The PDK used here is IHP SG13G2 with a modified .lib file: the timing, capacitance and power values were changed, while the .lef, .gds and wire RC files are unchanged. All results below are for the modified .lib, and differ from what the original PDK gives.

**config.mk**
```make
export PLATFORM = ihp-sg13g2
export DESIGN_NAME = fifo_wr_arbiter_flat
export DESIGN_NICKNAME = d
export VERILOG_FILES = /design/src/rtl/fifo_wr_arbiter_pkg.sv /design/src/rtl/fifo_wr_arbiter_if.sv /design/src/rtl/fifo_wr_arbiter_rr_pick.sv /design/src/rtl/fifo_wr_arbiter.sv /design/src/flat_wrapper.sv
export SDC_FILE = /design/constraint.sdc
export NUM_CORES = 1
export LEC_CHECK = 0
export ABC_CLOCK_PERIOD_IN_PS = 940
export BUFFER_PORTS_ARGS = -buffer_cell sg13g2_buf_2
export CORE_AREA = 20 20 83 86
export DETAILED_ROUTE_END_ITERATION = 7
export DIE_AREA = 0 0 103 106
export LIB_FILES = /design/modified/sg13g2_stdcell_typ_1p20V_25C.lib
export PLACE_DENSITY = 0.65
export SLEW_MARGIN = 15
export SYNTH_ARGS = -nofsm -noshare
export SYNTH_HDL_FRONTEND = slang
export SYNTH_SLANG_ARGS = --single-unit
export TNS_END_PERCENT = 30
```
**constraint.sdc**
```tcl
create_clock -name CLK -period 0.94 [get_ports CLK]
set_input_delay 0.047 -clock CLK [delete_from_list [all_inputs] [get_ports CLK]]
set_output_delay 0.047 -clock CLK [all_outputs]
set_load 0.02 [all_outputs]
```
**src/rtl/fifo_wr_arbiter_pkg.sv**
```systemverilog
// Shared types and default constants for the TOP_FIFO write-port arbiter.
package fifo_arb_pkg;

    // Default parameterisation: 8-bit words, two producers, 4-word bursts.
    localparam int DEF_WIDTH  = 8;
    localparam int DEF_NREQ   = 2;
    localparam int DEF_BURST  = 4;

    // Depth of the TOP_FIFO this arbiter feeds.
    localparam int FIFO_DEPTH = 1024;

    // Arbiter FSM: waiting for a requester, or streaming a granted burst.
    typedef enum logic {
        S_IDLE  = 1'b0,
        S_BURST = 1'b1
    } arb_state_e;

endpackage

```
**src/rtl/fifo_wr_arbiter_if.sv**
```systemverilog
// Producer/FIFO-facing signal bundle of the write-port arbiter.
interface fifo_wr_arbiter_if
    import fifo_arb_pkg::*;
#(
    parameter int WIDTH = DEF_WIDTH,
    parameter int NREQ  = DEF_NREQ
);
    logic [NREQ-1:0]       REQ;
    logic [NREQ*WIDTH-1:0] DATA;
    logic [NREQ-1:0]       GNT;
    logic [NREQ-1:0]       ACK;
    logic                  BUSY;
    logic                  FIFO_FULL;
    logic [WIDTH-1:0]      FIFO_DIN;
    logic                  FIFO_WE_N;

    // Producers and the FIFO flag drive the arbiter.
    modport master (
        output REQ, DATA, FIFO_FULL,
        input  GNT, ACK, BUSY, FIFO_DIN, FIFO_WE_N
    );

    // The arbiter itself.
    modport slave (
        input  REQ, DATA, FIFO_FULL,
        output GNT, ACK, BUSY, FIFO_DIN, FIFO_WE_N
    );
endinterface

```
**src/rtl/fifo_wr_arbiter_rr_pick.sv**
```systemverilog
// Combinational round-robin picker: first set request bit searching from
// ptr+1 upward, wrapping modulo NREQ. ptr itself is the lowest priority.
module fifo_rr_pick #(
    parameter int NREQ = 2,
    parameter int IW   = 1
) (
    input  logic [NREQ-1:0] req,
    input  logic [IW-1:0]   ptr,
    output logic            valid,
    output logic [IW-1:0]   idx
);

    // Scan offsets 1..NREQ from the pointer; the first hit wins.
    always_comb begin
        int unsigned c;
        logic [IW-1:0] c_idx;
        valid = 1'b0;
        idx   = '0;
        for (int unsigned i = 1; i <= NREQ; i++) begin
            c     = (32'(ptr) + i) % NREQ;
            c_idx = IW'(c);
            if (!valid && req[c_idx]) begin
                valid = 1'b1;
                idx   = c_idx;
            end
        end
    end

endmodule

```
**src/rtl/fifo_wr_arbiter.sv**
```systemverilog
// Round-robin, burst-based arbiter sharing TOP_FIFO's single write port
// among NREQ producers. Writes are throttled by the FIFO FULL flag.
module fifo_wr_arbiter
    import fifo_arb_pkg::*;
#(
    parameter int WIDTH = DEF_WIDTH,
    parameter int NREQ  = DEF_NREQ,
    parameter int BURST = DEF_BURST
) (
    input  logic              CLK,
    input  logic              RST,
    fifo_wr_arbiter_if.slave  bus
);

    localparam int IW = (NREQ > 1) ? $clog2(NREQ) : 1;
    localparam int CW = $clog2(BURST + 1);

    arb_state_e      state, state_n;
    logic [IW-1:0]   g, g_n;
    logic [IW-1:0]   last, last_n;
    logic [CW-1:0]   cnt, cnt_n;
    logic [NREQ-1:0] gnt, gnt_n;

    logic            wr;
    logic            burst_end;
    logic [IW-1:0]   pick_ptr;
    logic            pick_valid;
    logic [IW-1:0]   pick_idx;

    // One picker serves both arbitration points: from IDLE the search starts
    // after last; at burst end it starts after g, which becomes the new last.
    assign pick_ptr = (state == S_BURST) ? g : last;

    fifo_rr_pick #(
        .NREQ (NREQ),
        .IW   (IW)
    ) u_pick (
        .req   (bus.REQ),
        .ptr   (pick_ptr),
        .valid (pick_valid),
        .idx   (pick_idx)
    );

    assign wr        = (state == S_BURST) && bus.REQ[g] && !bus.FIFO_FULL && !RST;
    assign burst_end = (state == S_BURST) &&
                       ((wr && (cnt == CW'(BURST - 1))) || !bus.REQ[g]);

    // Next-state logic: grant loading, burst counting and re-arbitration.
    always_comb begin
        state_n = state;
        g_n     = g;
        last_n  = last;
        cnt_n   = cnt;
        gnt_n   = gnt;
        unique case (state)
            S_IDLE: begin
                if (pick_valid) begin
                    state_n          = S_BURST;
                    g_n              = pick_idx;
                    cnt_n            = '0;
                    gnt_n            = '0;
                    gnt_n[pick_idx]  = 1'b1;
                end
            end
            S_BURST: begin
                if (wr) begin
                    cnt_n = cnt + CW'(1);
                end
                if (burst_end) begin
                    last_n = g;
                    cnt_n  = '0;
                    if (pick_valid) begin
                        g_n             = pick_idx;
                        gnt_n           = '0;
                        gnt_n[pick_idx] = 1'b1;
                    end else begin
                        state_n = S_IDLE;
                        gnt_n   = '0;
                    end
                end
            end
            default: begin
                state_n = S_IDLE;
                gnt_n   = '0;
            end
        endcase
    end

    // State registers; last resets to NREQ-1 so producer 0 is favoured first.
    always_ff @(posedge CLK) begin
        if (RST) begin
            state <= S_IDLE;
            g     <= '0;
            last  <= IW'(NREQ - 1);
            cnt   <= '0;
            gnt   <= '0;
        end else begin
            state <= state_n;
            g     <= g_n;
            last  <= last_n;
            cnt   <= cnt_n;
            gnt   <= gnt_n;
        end
    end

    // Output muxing: acknowledge only the granted producer, forward its word.
    always_comb begin
        bus.ACK      = '0;
        bus.ACK[g]   = wr;
        bus.FIFO_DIN = '0;
        if (state == S_BURST) begin
            bus.FIFO_DIN = bus.DATA[int'(g)*WIDTH +: WIDTH];
        end
    end

    assign bus.GNT       = gnt;
    assign bus.BUSY      = (state == S_BURST);
    assign bus.FIFO_WE_N = !wr;

endmodule

```
**src/flat_wrapper.sv**
```systemverilog
// flat-port wrapper written by rule: the top's interface ports become plain ports
module fifo_wr_arbiter_flat import fifo_arb_pkg::*;
#(
    parameter int WIDTH = DEF_WIDTH,
    parameter int NREQ  = DEF_NREQ,
    parameter int BURST = DEF_BURST
)
  (CLK, RST, bus_REQ, bus_DATA, bus_FIFO_FULL, bus_GNT, bus_ACK, bus_BUSY, bus_FIFO_DIN, bus_FIFO_WE_N);
  fifo_wr_arbiter_if #(.WIDTH(WIDTH), .NREQ(NREQ)) bus_i ();
  input  logic CLK;
  input  logic RST;
  input wire logic [$bits(bus_i.REQ)-1:0] bus_REQ;
  input wire logic [$bits(bus_i.DATA)-1:0] bus_DATA;
  input wire logic [$bits(bus_i.FIFO_FULL)-1:0] bus_FIFO_FULL;
  output wire logic [$bits(bus_i.GNT)-1:0] bus_GNT;
  output wire logic [$bits(bus_i.ACK)-1:0] bus_ACK;
  output wire logic [$bits(bus_i.BUSY)-1:0] bus_BUSY;
  output wire logic [$bits(bus_i.FIFO_DIN)-1:0] bus_FIFO_DIN;
  output wire logic [$bits(bus_i.FIFO_WE_N)-1:0] bus_FIFO_WE_N;
  assign bus_i.REQ = bus_REQ;
  assign bus_i.DATA = bus_DATA;
  assign bus_i.FIFO_FULL = bus_FIFO_FULL;
  assign bus_GNT = bus_i.GNT;
  assign bus_ACK = bus_i.ACK;
  assign bus_BUSY = bus_i.BUSY;
  assign bus_FIFO_DIN = bus_i.FIFO_DIN;
  assign bus_FIFO_WE_N = bus_i.FIFO_WE_N;
  fifo_wr_arbiter #(.WIDTH(WIDTH), .NREQ(NREQ), .BURST(BURST)) u_core (.CLK(CLK), .RST(RST), .bus(bus_i));
endmodule
```
**ihp-sg13g2_excerpts/config.mk**
```make
# From ihp-sg13g2/config.mk (excerpt)
# A value set with ?= is a default, which the design's own settings replace.
export DONT_USE_CELLS += \
sg13g2_lgcp_1 \
sg13g2_sighold \
sg13g2_slgcp_1 \
sg13g2_dfrbp_2
export MIN_ROUTING_LAYER    ?= Metal2
export MAX_ROUTING_LAYER    ?= Metal5
```
**ihp-sg13g2_excerpts/tech.lef**
```lef
# From ihp-sg13g2/lef/sg13g2_tech.lef (excerpt)
LAYER Metal2
  TYPE ROUTING ;
  DIRECTION VERTICAL ;
  PITCH 0.48 ;
  WIDTH 0.20 ;
END Metal2
LAYER Metal3
  TYPE ROUTING ;
  DIRECTION HORIZONTAL ;
  PITCH 0.42 ;
  WIDTH 0.20 ;
END Metal3
LAYER Metal4
  TYPE ROUTING ;
  DIRECTION VERTICAL ;
  PITCH 0.48 ;
  WIDTH 0.20 ;
END Metal4
LAYER Metal5
  TYPE ROUTING ;
  DIRECTION HORIZONTAL ;
  PITCH 0.42 ;
  WIDTH 0.20 ;
END Metal5
# From ihp-sg13g2/lef/sg13g2_stdcell.lef (excerpt)
SITE CoreSite
  CLASS CORE ;
  SIZE 0.48 BY 3.78 ;
END CoreSite
```
**ihp-sg13g2_excerpts/setRC.tcl**
```tcl
# From ihp-sg13g2/setRC.tcl (excerpt)
# kohm/um and pF/um, for estimates until the routed wires are extracted.
set_layer_rc -layer Metal2 -resistance 2.53519E-03 -capacitance 1.69121E-04
set_layer_rc -layer Metal3 -resistance 1.54329E-03 -capacitance 1.82832E-04
set_layer_rc -layer Metal4 -resistance 6.31424E-04 -capacitance 1.66454E-04
set_layer_rc -layer Metal5 -resistance 6.84051E-04 -capacitance 8.57431E-05
set_wire_rc -signal -resistance 2.07259E-03 -capacitance 1.73072E-04
set_wire_rc -clock -resistance 2.48603E-03 -capacitance 1.44812E-04
```
**ihp-sg13g2_excerpts/modified/cells.lib**
```liberty
/* modified .lib: these are not the original PDK's values */
/* Excerpt of the modified library that the flow read. Cells: for some kinds of gate, the type with
   the most instances after synthesis of the first run. Some cells of the worst setup path after
   layout of the first run are included. Some of that path's arcs have their delay table, with only
   the index points near the path's slews and loads. Of an arc's conditions, only those that set its
   delay on the path are kept. Further tables are examples, with their first few index points only.
   Everything else is left out. */
/* /design/modified/sg13g2_stdcell_typ_1p20V_25C.lib (modified) */
library (sg13g2_stdcell_typ_1p20V_25C) {
  delay_model : table_lookup;
  capacitive_load_unit (1,pf);
  leakage_power_unit : "1pW";
  time_unit : "1ns";
  voltage_unit : "1V";
  input_threshold_pct_fall : 50;
  input_threshold_pct_rise : 50;
  nom_voltage : 1.2;
  output_threshold_pct_fall : 50;
  output_threshold_pct_rise : 50;
  slew_lower_threshold_pct_fall : 20;
  slew_lower_threshold_pct_rise : 20;
  slew_upper_threshold_pct_fall : 80;
  slew_upper_threshold_pct_rise : 80;
  power_lut_template (POWER_7x7ds1) {
    variable_1 : input_transition_time;
    variable_2 : total_output_net_capacitance;
  }
  lu_table_template (TIMING_DELAY_7x7ds1) {
    variable_1 : input_net_transition;
    variable_2 : total_output_net_capacitance;
  }
  power_lut_template (passive_POWER_7x1ds1) {
    variable_1 : input_transition_time;
  }
  cell (sg13g2_a21oi_1) {
    area : 9.072;
    cell_leakage_power : 178.584;
    pin (Y) {
      direction : "output";
      function : "!((A1*A2)+B1)";
      timing () {
        related_pin : "A1";
        timing_sense : negative_unate;
        timing_type : combinational;
        cell_rise (TIMING_DELAY_7x7ds1) {
          index_1 ("0.0186, 0.0966");
          index_2 ("0.001, 0.0234");
          values ( \
            "0.0389355, 0.148323", \
            "0.0602977, 0.175264" \
          );
        }
      }
    }
    pin (A1) {
      direction : "input";
      capacitance : 0.00373726;
      rise_capacitance : 0.00370254;
      fall_capacitance : 0.00377198;
    }
    pin (A2) {
      direction : "input";
      capacitance : 0.00378137;
      rise_capacitance : 0.00383882;
      fall_capacitance : 0.00372392;
    }
    pin (B1) {
      direction : "input";
      capacitance : 0.00356908;
      rise_capacitance : 0.00365651;
      fall_capacitance : 0.00348166;
    }
  }
  cell (sg13g2_and2_1) {
    area : 9.072;
    cell_leakage_power : 189.902;
    pin (X) {
      direction : "output";
      function : "(A*B)";
      timing () {
        related_pin : "B";
        timing_sense : positive_unate;
        timing_type : combinational;
        cell_fall (TIMING_DELAY_7x7ds1) {
          index_1 ("0.0186, 0.0966, 0.174");
          index_2 ("0.001, 0.0234, 0.039");
          values ( \
            "0.0811071, 0.155714, 0.201984", \
            "0.128523, 0.204622, 0.251082", \
            "0.159538, 0.237417, 0.284035" \
          );
        }
      }
      internal_power () {
        related_pin : "B";
        rise_power (POWER_7x7ds1) {
          index_1 ("0.0186, 0.0966");
          index_2 ("0.001, 0.0234");
          values ( \
            "0.00929715, 0.00977599", \
            "0.00900383, 0.00943248" \
          );
        }
      }
    }
    pin (A) {
      direction : "input";
      capacitance : 0.00300022;
      rise_capacitance : 0.00300236;
      fall_capacitance : 0.00299807;
    }
    pin (B) {
      direction : "input";
      capacitance : 0.00299262;
      rise_capacitance : 0.00305561;
      fall_capacitance : 0.00292963;
    }
  }
  cell (sg13g2_buf_1) {
    area : 7.2576;
    pin (X) {
      direction : "output";
      function : "A";
      timing () {
        related_pin : "A";
        timing_sense : positive_unate;
        timing_type : combinational;
        cell_rise (TIMING_DELAY_7x7ds1) {
          index_1 ("0.0186, 0.0966");
          index_2 ("0.001, 0.0234, 0.039");
          values ( \
            "0.0442338, 0.10263, 0.141413", \
            "0.0738471, 0.132813, 0.171659" \
          );
        }
      }
    }
    pin (A) {
      direction : "input";
      capacitance : 0.00230866;
      rise_capacitance : 0.00233858;
      fall_capacitance : 0.00227873;
    }
  }
  cell (sg13g2_buf_2) {
    area : 9.072;
    pin (X) {
      direction : "output";
      function : "A";
      timing () {
        related_pin : "A";
        timing_sense : positive_unate;
        timing_type : combinational;
        cell_fall (TIMING_DELAY_7x7ds1) {
          index_1 ("0.0186, 0.0966");
          index_2 ("0.001, 0.0468");
          values ( \
            "0.0543325, 0.109086", \
            "0.0866225, 0.142533" \
          );
        }
      }
    }
    pin (A) {
      direction : "input";
      capacitance : 0.00267165;
      rise_capacitance : 0.00271626;
      fall_capacitance : 0.00262703;
    }
  }
  cell (sg13g2_buf_8) {
    area : 23.5872;
    cell_leakage_power : 1018.25;
    pin (X) {
      direction : "output";
      function : "A";
      timing () {
        related_pin : "A";
        timing_sense : positive_unate;
        timing_type : combinational;
        cell_rise (TIMING_DELAY_7x7ds1) {
          index_1 ("0.0186, 0.0966");
          index_2 ("0.001, 0.1872");
          values ( \
            "0.0497247, 0.114553", \
            "0.0833739, 0.149249" \
          );
        }
      }
    }
    pin (A) {
      direction : "input";
      capacitance : 0.0087371;
      rise_capacitance : 0.00888303;
      fall_capacitance : 0.00859117;
    }
  }
  cell (sg13g2_dfrbpq_1) {
    area : 48.9888;
    cell_leakage_power : 627.935;
    pin (Q) {
      direction : "output";
      function : "IQ";
    }
    pin (CLK) {
      direction : "input";
      capacitance : 0.00332362;
      rise_capacitance : 0.00356322;
      fall_capacitance : 0.00304408;
      internal_power () {
        rise_power (passive_POWER_7x1ds1) {
          index_1 ("0.0186, 0.0966");
          values ( \
            "0.0174539, 0.0168436" \
          );
        }
      }
    }
    pin (D) {
      direction : "input";
      capacitance : 0.00170354;
      rise_capacitance : 0.00169144;
      fall_capacitance : 0.00171566;
    }
    pin (RESET_B) {
      direction : "input";
      capacitance : 0.00610399;
      rise_capacitance : 0.00611591;
      fall_capacitance : 0.00609406;
    }
    ff (IQ,IQN) {
      clear : "RESET_B'";
      clocked_on : "CLK";
      next_state : "D";
    }
  }
  cell (sg13g2_dfrbpq_2) {
    area : 50.8032;
    pin (Q) {
      direction : "output";
      function : "IQ";
      timing () {
        related_pin : "CLK";
        timing_sense : non_unate;
        timing_type : rising_edge;
        cell_rise (TIMING_DELAY_7x7ds1) {
          index_1 ("0.0186, 0.0966, 0.174");
          index_2 ("0.001, 0.0468");
          values ( \
            "0.192601, 0.275132", \
            "0.235782, 0.318303", \
            "0.265322, 0.347824" \
          );
        }
      }
    }
    pin (CLK) {
      direction : "input";
      capacitance : 0.00333487;
      rise_capacitance : 0.00357488;
      fall_capacitance : 0.00305485;
    }
    pin (D) {
      direction : "input";
      capacitance : 0.00170794;
      rise_capacitance : 0.001696;
      fall_capacitance : 0.00171989;
    }
    pin (RESET_B) {
      direction : "input";
      capacitance : 0.00615686;
      rise_capacitance : 0.0061693;
      fall_capacitance : 0.00614651;
    }
    ff (IQ,IQN) {
      clear : "RESET_B'";
      clocked_on : "CLK";
      next_state : "D";
    }
  }
  cell (sg13g2_inv_1) {
    area : 5.4432;
    cell_leakage_power : 97.655;
    pin (Y) {
      direction : "output";
      function : "!(A)";
      timing () {
        related_pin : "A";
        timing_sense : negative_unate;
        timing_type : combinational;
        cell_rise (TIMING_DELAY_7x7ds1) {
          index_1 ("0.0186, 0.0966, 0.174");
          index_2 ("0.001, 0.0234, 0.039");
          values ( \
            "0.0271454, 0.112064, 0.169141", \
            "0.0525801, 0.16814, 0.227491", \
            "0.0652863, 0.21256, 0.278833" \
          );
        }
      }
    }
    pin (A) {
      direction : "input";
      capacitance : 0.00240866;
      rise_capacitance : 0.00245213;
      fall_capacitance : 0.0023652;
    }
  }
  cell (sg13g2_mux2_1) {
    area : 18.144;
    cell_leakage_power : 354.728;
    pin (X) {
      direction : "output";
      function : "(!S*A0)+(S*A1)";
      timing () {
        related_pin : "S";
        timing_sense : negative_unate;
        timing_type : combinational;
        when : "(A0 * !A1)";
        cell_fall (TIMING_DELAY_7x7ds1) {
          index_1 ("0.0186, 0.0966");
          index_2 ("0.001, 0.0234");
          values ( \
            "0.182961, 0.270183", \
            "0.227029, 0.314156" \
          );
        }
      }
      internal_power () {
        related_pin : "S";
        rise_power (POWER_7x7ds1) {
          index_1 ("0.0186, 0.0966");
          index_2 ("0.001, 0.0234, 0.039");
          values ( \
            "0.00862293, 0.0089845, 0.00901063", \
            "0.00853616, 0.00887939, 0.00893487" \
          );
        }
      }
    }
    pin (A0) {
      direction : "input";
      capacitance : 0.00311422;
      rise_capacitance : 0.00316177;
      fall_capacitance : 0.00306665;
    }
    pin (A1) {
      direction : "input";
      capacitance : 0.00323076;
      rise_capacitance : 0.00327813;
      fall_capacitance : 0.0031834;
    }
    pin (S) {
      direction : "input";
      capacitance : 0.00565635;
      rise_capacitance : 0.00570818;
      fall_capacitance : 0.00560451;
    }
  }
  cell (sg13g2_nand2_1) {
    area : 7.2576;
    cell_leakage_power : 145.43;
    pin (Y) {
      direction : "output";
      function : "!(A*B)";
      timing () {
        related_pin : "A";
        timing_sense : negative_unate;
        timing_type : combinational;
        cell_rise (TIMING_DELAY_7x7ds1) {
          index_1 ("0.0186, 0.0966");
          index_2 ("0.001, 0.0234");
          values ( \
            "0.0308965, 0.11813", \
            "0.0594396, 0.176138" \
          );
        }
      }
    }
    pin (A) {
      direction : "input";
      capacitance : 0.00285707;
      rise_capacitance : 0.00289836;
      fall_capacitance : 0.00281578;
    }
    pin (B) {
      direction : "input";
      capacitance : 0.00294834;
      rise_capacitance : 0.00306507;
      fall_capacitance : 0.0028316;
    }
  }
  cell (sg13g2_nor2_1) {
    area : 7.2576;
    cell_leakage_power : 79.6066;
    pin (Y) {
      direction : "output";
      function : "!(A+B)";
      timing () {
        related_pin : "A";
        timing_sense : negative_unate;
        timing_type : combinational;
        cell_rise (TIMING_DELAY_7x7ds1) {
          index_1 ("0.0186, 0.0966");
          index_2 ("0.001, 0.0234, 0.039");
          values ( \
            "0.039431, 0.162542, 0.246934", \
            "0.061674, 0.191798, 0.276474" \
          );
        }
      }
    }
    pin (A) {
      direction : "input";
      capacitance : 0.0031319;
      rise_capacitance : 0.00310255;
      fall_capacitance : 0.00316126;
    }
    pin (B) {
      direction : "input";
      capacitance : 0.00300663;
      rise_capacitance : 0.00308255;
      fall_capacitance : 0.0029307;
    }
  }
  cell (sg13g2_o21ai_1) {
    area : 9.072;
    cell_leakage_power : 224.153;
    pin (Y) {
      direction : "output";
      function : "!((A1+A2)*B1)";
      timing () {
        related_pin : "A1";
        timing_sense : negative_unate;
        timing_type : combinational;
        cell_rise (TIMING_DELAY_7x7ds1) {
          index_1 ("0.0186, 0.0966");
          index_2 ("0.001, 0.0234, 0.039");
          values ( \
            "0.0487943, 0.163248, 0.241618", \
            "0.0696043, 0.186903, 0.265481" \
          );
        }
      }
    }
    pin (A1) {
      direction : "input";
      capacitance : 0.00330412;
      rise_capacitance : 0.0033949;
      fall_capacitance : 0.00321334;
    }
    pin (A2) {
      direction : "input";
      capacitance : 0.00327379;
      rise_capacitance : 0.00345699;
      fall_capacitance : 0.00309059;
    }
    pin (B1) {
      direction : "input";
      capacitance : 0.00314544;
      rise_capacitance : 0.00323363;
      fall_capacitance : 0.00305725;
    }
  }
  cell (sg13g2_or4_1) {
    area : 14.5152;
    cell_leakage_power : 215.95;
    pin (X) {
      direction : "output";
      function : "(A+B+C+D)";
      timing () {
        related_pin : "A";
        timing_sense : positive_unate;
        timing_type : combinational;
        cell_rise (TIMING_DELAY_7x7ds1) {
          index_1 ("0.0186, 0.0966");
          index_2 ("0.001, 0.0234");
          values ( \
            "0.058093, 0.117984", \
            "0.0951418, 0.154901" \
          );
        }
      }
    }
    pin (A) {
      direction : "input";
      capacitance : 0.00292427;
      rise_capacitance : 0.00293915;
      fall_capacitance : 0.00290939;
    }
    pin (B) {
      direction : "input";
      capacitance : 0.00282178;
      rise_capacitance : 0.00286144;
      fall_capacitance : 0.00278213;
    }
    pin (C) {
      direction : "input";
      capacitance : 0.00278476;
      rise_capacitance : 0.00284237;
      fall_capacitance : 0.00272716;
    }
    pin (D) {
      direction : "input";
      capacitance : 0.00269199;
      rise_capacitance : 0.00280982;
      fall_capacitance : 0.00257415;
    }
  }
  cell (sg13g2_tiehi) {
    area : 7.2576;
    cell_leakage_power : 79.5506;
    pin (L_HI) {
      direction : "output";
      function : "1";
    }
  }
}
```
(results with the modified .lib)
; The excerpt's cells in the synthesized netlist of the first run
[synth_cells_by_type]
columns = cell, n, total_area_um2
row1 = and2_1, 9, 81.6
row2 = dfrbpq_1, 8, 391.9
row3 = o21ai_1, 8, 72.6
row4 = inv_1, 8, 43.5
row5 = a21oi_1, 7, 63.5
row6 = mux2_1, 6, 108.9
row7 = nand2_1, 4, 29.0
row8 = nor2_1, 3, 21.8
row9 = buf_8, 1, 23.6
row10 = or4_1, 1, 14.5
row11 = buf_1, 1, 7.3
row12 = tiehi, 1, 7.3
row13 = types not in the excerpt (10), 15, 199.6
row14 = total, 72, 1065.1

; Worst setup path after layout of the first run, arc by arc
; With extracted wires. A load is pins plus wire; the timer also models wire resistance, so a delay can differ from the table's value at that load.
[layout_launch]
path_type = reg-to-output
launch_clock_arrival_ns = 0.1373
[layout_path_arcs]
columns = cell, arc, edges, wire_delay_in_ns, in_slew_ns, load_cap_pF, arc_delay_ns, t_out_ns
row1 = dfrbpq_2, CLK->Q, rise->rise, 0.0000, 0.0467, 0.0124, 0.2286, 0.3659
row2 = buf_1, A->X, rise->rise, 0.0000, 0.0447, 0.0098, 0.0773, 0.4432
row3 = buf_8, A->X, rise->rise, 0.0001, 0.0437, 0.0364, 0.0728, 0.5161
row4 = buf_8, A->X, rise->rise, 0.0004, 0.0280, 0.0512, 0.0711, 0.5876
row5 = mux2_1, S->X, rise->fall, 0.0004, 0.0335, 0.0094, 0.2240, 0.8120
row6 = and2_1, B->X, fall->fall, 0.0001, 0.0682, 0.0060, 0.1280, 0.9401
row7 = buf_2, A->X, fall->fall, 0.0001, 0.0400, 0.0240, 0.0906, 1.0308
[layout_capture]
t_arrival_ns = 1.0311
t_required_ns = 0.8930
setup_slack_ns = -0.1381

(results with the modified .lib)
==> qor.csv, run 1 <==
metric,value,unit
run status,finished with violations,
failing checks,setup timing,
Core ar.,3774,um^2
Top Family by Delay on Critical Path,buffers and inverters,
switch share,16.71,%
hold_ws,0.07620,ns
CP peak stage delay,0.23,ns
initial antenna violation count,0,
Final ANT Viol Nets,0,
fin worst setup slack,-0.1381,ns
max-slew violation count,0,
period utilization,114.7,%
ys flop type,dfrbpq_1,
port buffer count,34,
top post-synthesis cells by count,"and2_1 (9), dfrbpq_1 (8), inv_1 (8), o21ai_1 (8), a21oi_1 (7)",
Hold Buf Count CTS,0,
WP buf/inv,4,
Post-Synthesis Cells,72,
Seq pwr share,62.6,%
Setup Viol. Count Final,17,
slew margin rel.,92.90,%
Initial Utilization,28.22,%
Synth Warn #,1,
top post-synthesis cells by area,"dfrbpq_1 (37%), mux2_1 (10%), and2_1 (7.7%)",
tapcell count,0,
WP data arrival,1.03,ns
Tot Pwr,1215,uW
Setup crit end kind,primary output,
gr usage total,4.075,%
largest net degree at the start of global routing,9,
Peak Freq,927.5,MHz
share of layout cells above drive strength 1,39.71,%
total clock sinks,8,
post-DP HPWL,2581,um
"Critical Path, Cell by Cell","buf_1, buf_8, buf_8, mux2_1, and2_1, buf_2",
Final Hold Fails,0,
Max IR drop VDD,3.663,mV
Pleak,0.1927,uW
max-fanout violation count,0,
Num CTS Buffers,3,
Yosys reg bits,8,
minimum clock period,1.078,ns
drt drc,0,
Overflow after GRT,0,
post-synthesis sequential area ratio,36.80,%
Clock Latency Late Sink,0.14,ns
via count,675,
worst slew pin tran,0.1780,ns
Synth area leader,dfrbpq_1,
Psw,203.1,uW
Pwr Density,727.8,nW/um^2
CTS tree,done,
Clock transition at path regs,0.05,ns
# rows,16,
Routed WL,3136,um
worst min-delay path category,in2reg,
syn_area_per_cell,14.79,um^2
fin nets,158,
full die area,10920,um^2
router iterations before antenna repair,4,
Clk network pwr share,16.1,%
Die W,103,um
vias in the first global route,678,
most numerous cell in the Yosys netlist,and2_1,
chip height,106,um
Bufs on Longest Clock Path,2,
via/cell ratio,4.963,
"Core Util, Final",44.23,%
CP required,0.89,ns
H-tree Lvls,1,
"Slowest-stage cell, CP",dfrbpq_2,
Pint,1012,uW
crit-path most repeated cell,buf_8,
RePlAce Congestion,0.5774,
synthesized cell area,1065,um^2
fillers,247,
critical path peak fanout,8,
Area Growth Syn to Fin,56.73,%
io pins,35,
initial DRC count,33,
crit path kind,reg2out,
"Distinct cells, synth",22,
share of the synthesized area in the top cell type,36.80,%
Max Cap Violations,0,
clk_skew,0.004707,ns
antenna cell count,0,
first-pass GRT wire length,4680,um
unrepaired setup endpoints after global routing,yes,
WL/cell,23.06,um
combinational share of power,21.3,%
Worst setup SP type,flop,
root buffer cell,buf_2,
## stage by stage
| step | setup TNS [ns] | cell area (um^2) | setup WS, ns | std cells |
|---|---|---|---|---|
| 3_3_place_gp | -0.4956 | 1520 | -0.08403 | 127 |
| 2_1_floorplan | -0.5876 | 1125 | -0.2139 | 79 |
| 6_report | -1.552 | 1669 | -0.1381 | 136 |
| 3_5_place_dp | -0.9300 | 1520 | -0.1225 | 127 |
| 4_1_cts | -1.457 | 1655 | -0.1138 | 134 |
| 5_1_grt | -2.611 | 1669 | -0.1991 | 136 |
## cell usage in the layout, fill, tap and decap left out
cell type	Yosys	routed
inv_1	8	8
nand2b_1	1	1
buf_8	1	4
and2_1	9	9
buf_2	0	38
nand2_2	1	1
nor3_2	1	2
dfrbpq_1	8	6
nand3_1	2	2
nand3b_1	1	1
tiehi	1	8
mux2_2	4	4
mux2_1	6	6
nor2_2	0	2
nand2_1	4	4
nor2_1	3	1
nor2b_2	0	1
a221oi_1	1	1
nor3_1	2	1
buf_1	1	17
dfrbpq_2	0	2
o21ai_1	8	8
or4_1	1	1
nand4_1	1	1
a21oi_1	7	7
## sequential cells by signal (all words and copies together), names as in the netlist
signal / flops
u_core.last: 1
u_core.bus.BUSY: 1
u_core.bus.GNT: 2
u_core.g: 1
u_core.cnt: 3
## power groups by stage
stage | logic, uW | clock network [uW] | registers (uW)
6_report | 258 | 195 | 761
4_1_cts | 253 | 203 | 760
3_5_place_dp | 223 | 0 | 769
5_1_grt | 277 | 220 | 761
2_1_floorplan | 117 | 0 | 775
3_3_place_gp | 218 | 0 | 768
## cells by family (layout without fill, tap and decap cells)
group,count (synthesis),count (layout),synth area share [%]
and+or+nand+nor,27,27,23.68
muxes,10,10,17.72
other,1,8,0.6814
AOI/OAI and AO/OA,16,16,14.14
DFF,8,8,36.80
buffers and inverters,10,67,6.985
## worst paths after layout
path	startpoint	cells after the start	slack, ns	end
worst max register to register	u_core.g	7	-0.11	u_core.g
worst max-delay path	u_core.g	6	-0.14	bus_FIFO_DIN[5]
worst min-delay path	RST	2	0.08	u_core.bus.GNT[1]
worst min register to register	u_core.cnt[2]	2	0.35	u_core.cnt[2]
## layer usage
metal | wire length [um] | GRT usage [%] | vias up
Metal5 | 0 | 0 | -
Metal4 | 34 | 0 | 0
Metal3 | 1511 | 6.517 | 8
Metal2 | 1589 | 10.34 | 292
Metal1 | - | - | 375
## timing repair
| item | 4_1_cts | 5_1_grt |
|---|---|---|
| pin swaps | 11 | 4 |
| endpoints found under the setup margin | 17 | 18 |
| resized for setup | 13 | 0 |
| setup buffers | 3 | 2 |
## area by class of cell
class	instances	area, um^2	area share [%]
Sequential cell	8	395.5	23.70
Clock buffer	4	34.47	2.065
Timing Repair Buffer	55	528.0	31.63
Tie cell	8	58.06	3.478
Multi-Input combinational cell	53	609.6	36.52
Inverter	8	43.55	2.609
Note: power is estimated with default switching activity, not from simulation.
==> inputs of run 2 (changes only) <==
Settings changed: ABC_CLOCK_PERIOD_IN_PS 940 to 1100, PLACE_DENSITY 0.65 to 0.63, RECOVER_POWER from default to 25.
Clock period 0.94 ns to 1.1 ns, I/O delays scaled along.
(results with the modified .lib)
==> qor.csv, run 2 (synthesis gave the netlist of run 1 again) <==
metric,value,unit
"commonest cells after routing, fill and taps aside","buf_2 (38), and2_1 (9), inv_1 (8), o21ai_1 (8), tiehi (8)",
H-tree Lvls,1,
Overflow after GRT,0,
unrepaired setup endpoints after global routing,yes,
Routed WL,2752,um
gr usage total,3.622,%
Bufs on Longest Clock Path,2,
largest net degree at the start of global routing,9,
"most common cell after layout, fill and taps aside",buf_2,
io pins,35,
Die W,103,um
Tot Pwr,1001,uW
Worst setup SP type,flop,
total clock sinks,8,
drt drc,0,
CP peak stage delay,0.22,ns
Setup crit end kind,flop,
Core ar.,3774,um^2
max-fanout violation count,0,
fin nets,145,
first-pass GRT wire length,4219,um
run status,"finished, final reports clean",
period utilization,95.73,%
WL/cell,22.37,um
tapcell count,0,
clk_skew,0.003262,ns
crit path kind,reg2reg,
worst min-delay path category,in2reg,
Area Growth Syn to Fin,42.08,%
initial antenna violation count,0,
Clock Latency Late Sink,0.14,ns
Pwr Density,661.3,nW/um^2
port buffer count,34,
Num CTS Buffers,3,
cell count after placement,116,
Setup Viol. Count Final,0,
Pleak,0.2041,uW
antenna cell count,0,
crit-path most repeated cell,o21ai_1,
via/cell ratio,5.122,
via count,630,
full die area,10920,um^2
CTS tree,done,
Initial Utilization,28.22,%
Biggest register,u_core.cnt,
minimum clock period,1.053,ns
initial DRC count,55,
Max Cap Violations,0,
RePlAce Congestion,0.5864,
"Slowest-stage cell, CP",dfrbpq_2,
worst slew pin tran,0.1882,ns
Final Hold Fails,0,
vias in the first global route,665,
hold_ws,0.09070,ns
"Critical Path, Cell by Cell","mux2_2, nand2_2, o21ai_1, nand3_1, o21ai_1",
Final ANT Viol Nets,0,
Max IR drop VDD,5.648,mV
Peak Freq,949.6,MHz
max reg flops,3,
Clock transition at path regs,0.05,ns
WP data arrival,1.05,ns
critical path peak fanout,7,
CP required,1.10,ns
root buffer cell,buf_2,
slew margin rel.,92.50,%
Post-Layout Cell Count,123,
share of layout cells above drive strength 1,39.02,%
# rows,16,
post-DP HPWL,2341,um
router iterations before antenna repair,4,
max-slew violation count,0,
chip height,106,um
run 2: cell type report:
cell class	instances	area, um^2
inverter	8	43.55
fill	249	2261
timing repair buffer	42	384.7
clock buffer	4	34.47
tie	8	58.06
sequential	8	393.7
multi-input combinational	53	598.8
run 2: final timing paths:
check | startpoint | end | slack (ns) | cells past startpoint
worst max register to register | u_core.g | u_core.bus.GNT[0] | 0.05 | 5
worst max-delay path | u_core.g | u_core.bus.GNT[0] | 0.05 | 5
worst min-delay path | RST | u_core.bus.GNT[1] | 0.09 | 2
worst min register to register | u_core.cnt[1] | u_core.cnt[1] | 0.34 | 2
run 2: timing repair:
action / 4_1_cts / 5_1_grt
cloned: 0 / 0
hold buffers: 0 / 0
pin swaps: 0 / 8
resized for setup: 3 / 1
endpoints found under the setup margin: 8 / 6
setup buffers: 0 / 3
run 2: where the power goes:
part / switching (uW) / total, uW / internal (uW)
sequential: 7.85 / 650 / 642
clock: 71.8 / 165 / 93.3
combinational: 82.6 / 186 / 103
run 2: per-stage QoR:
step,setup TNS [ns],worst slack (ns),instance area [um^2],util [%]
global placement,0,0.09555,1441,38.17
global route,-0.07660,-0.04082,1513,40.10
CTS,0,0.03894,1491,39.52
floorplan,-0.1239,-0.06194,1125,-
finish,0,0.04695,1513,40.10
detailed placement,0,0.06545,1441,38.17
run 2: per-layer routing:
layer,vias up,routed length [um],GRT usage [%]
Metal1,348,-,-
Metal3,19,1431,6.320
Metal4,0,89,0.2299
Metal5,-,0,0
Metal2,263,1232,8.230
run 2: critical path: cells and delay by family (launching register included):
kind / cells / cell delay (ns)
AND/OR/NAND/NOR: 2 / 0.31
multiplexers: 1 / 0.22
flip-flops: 1 / 0.22
AO/OA/AOI/OAI: 2 / 0.17
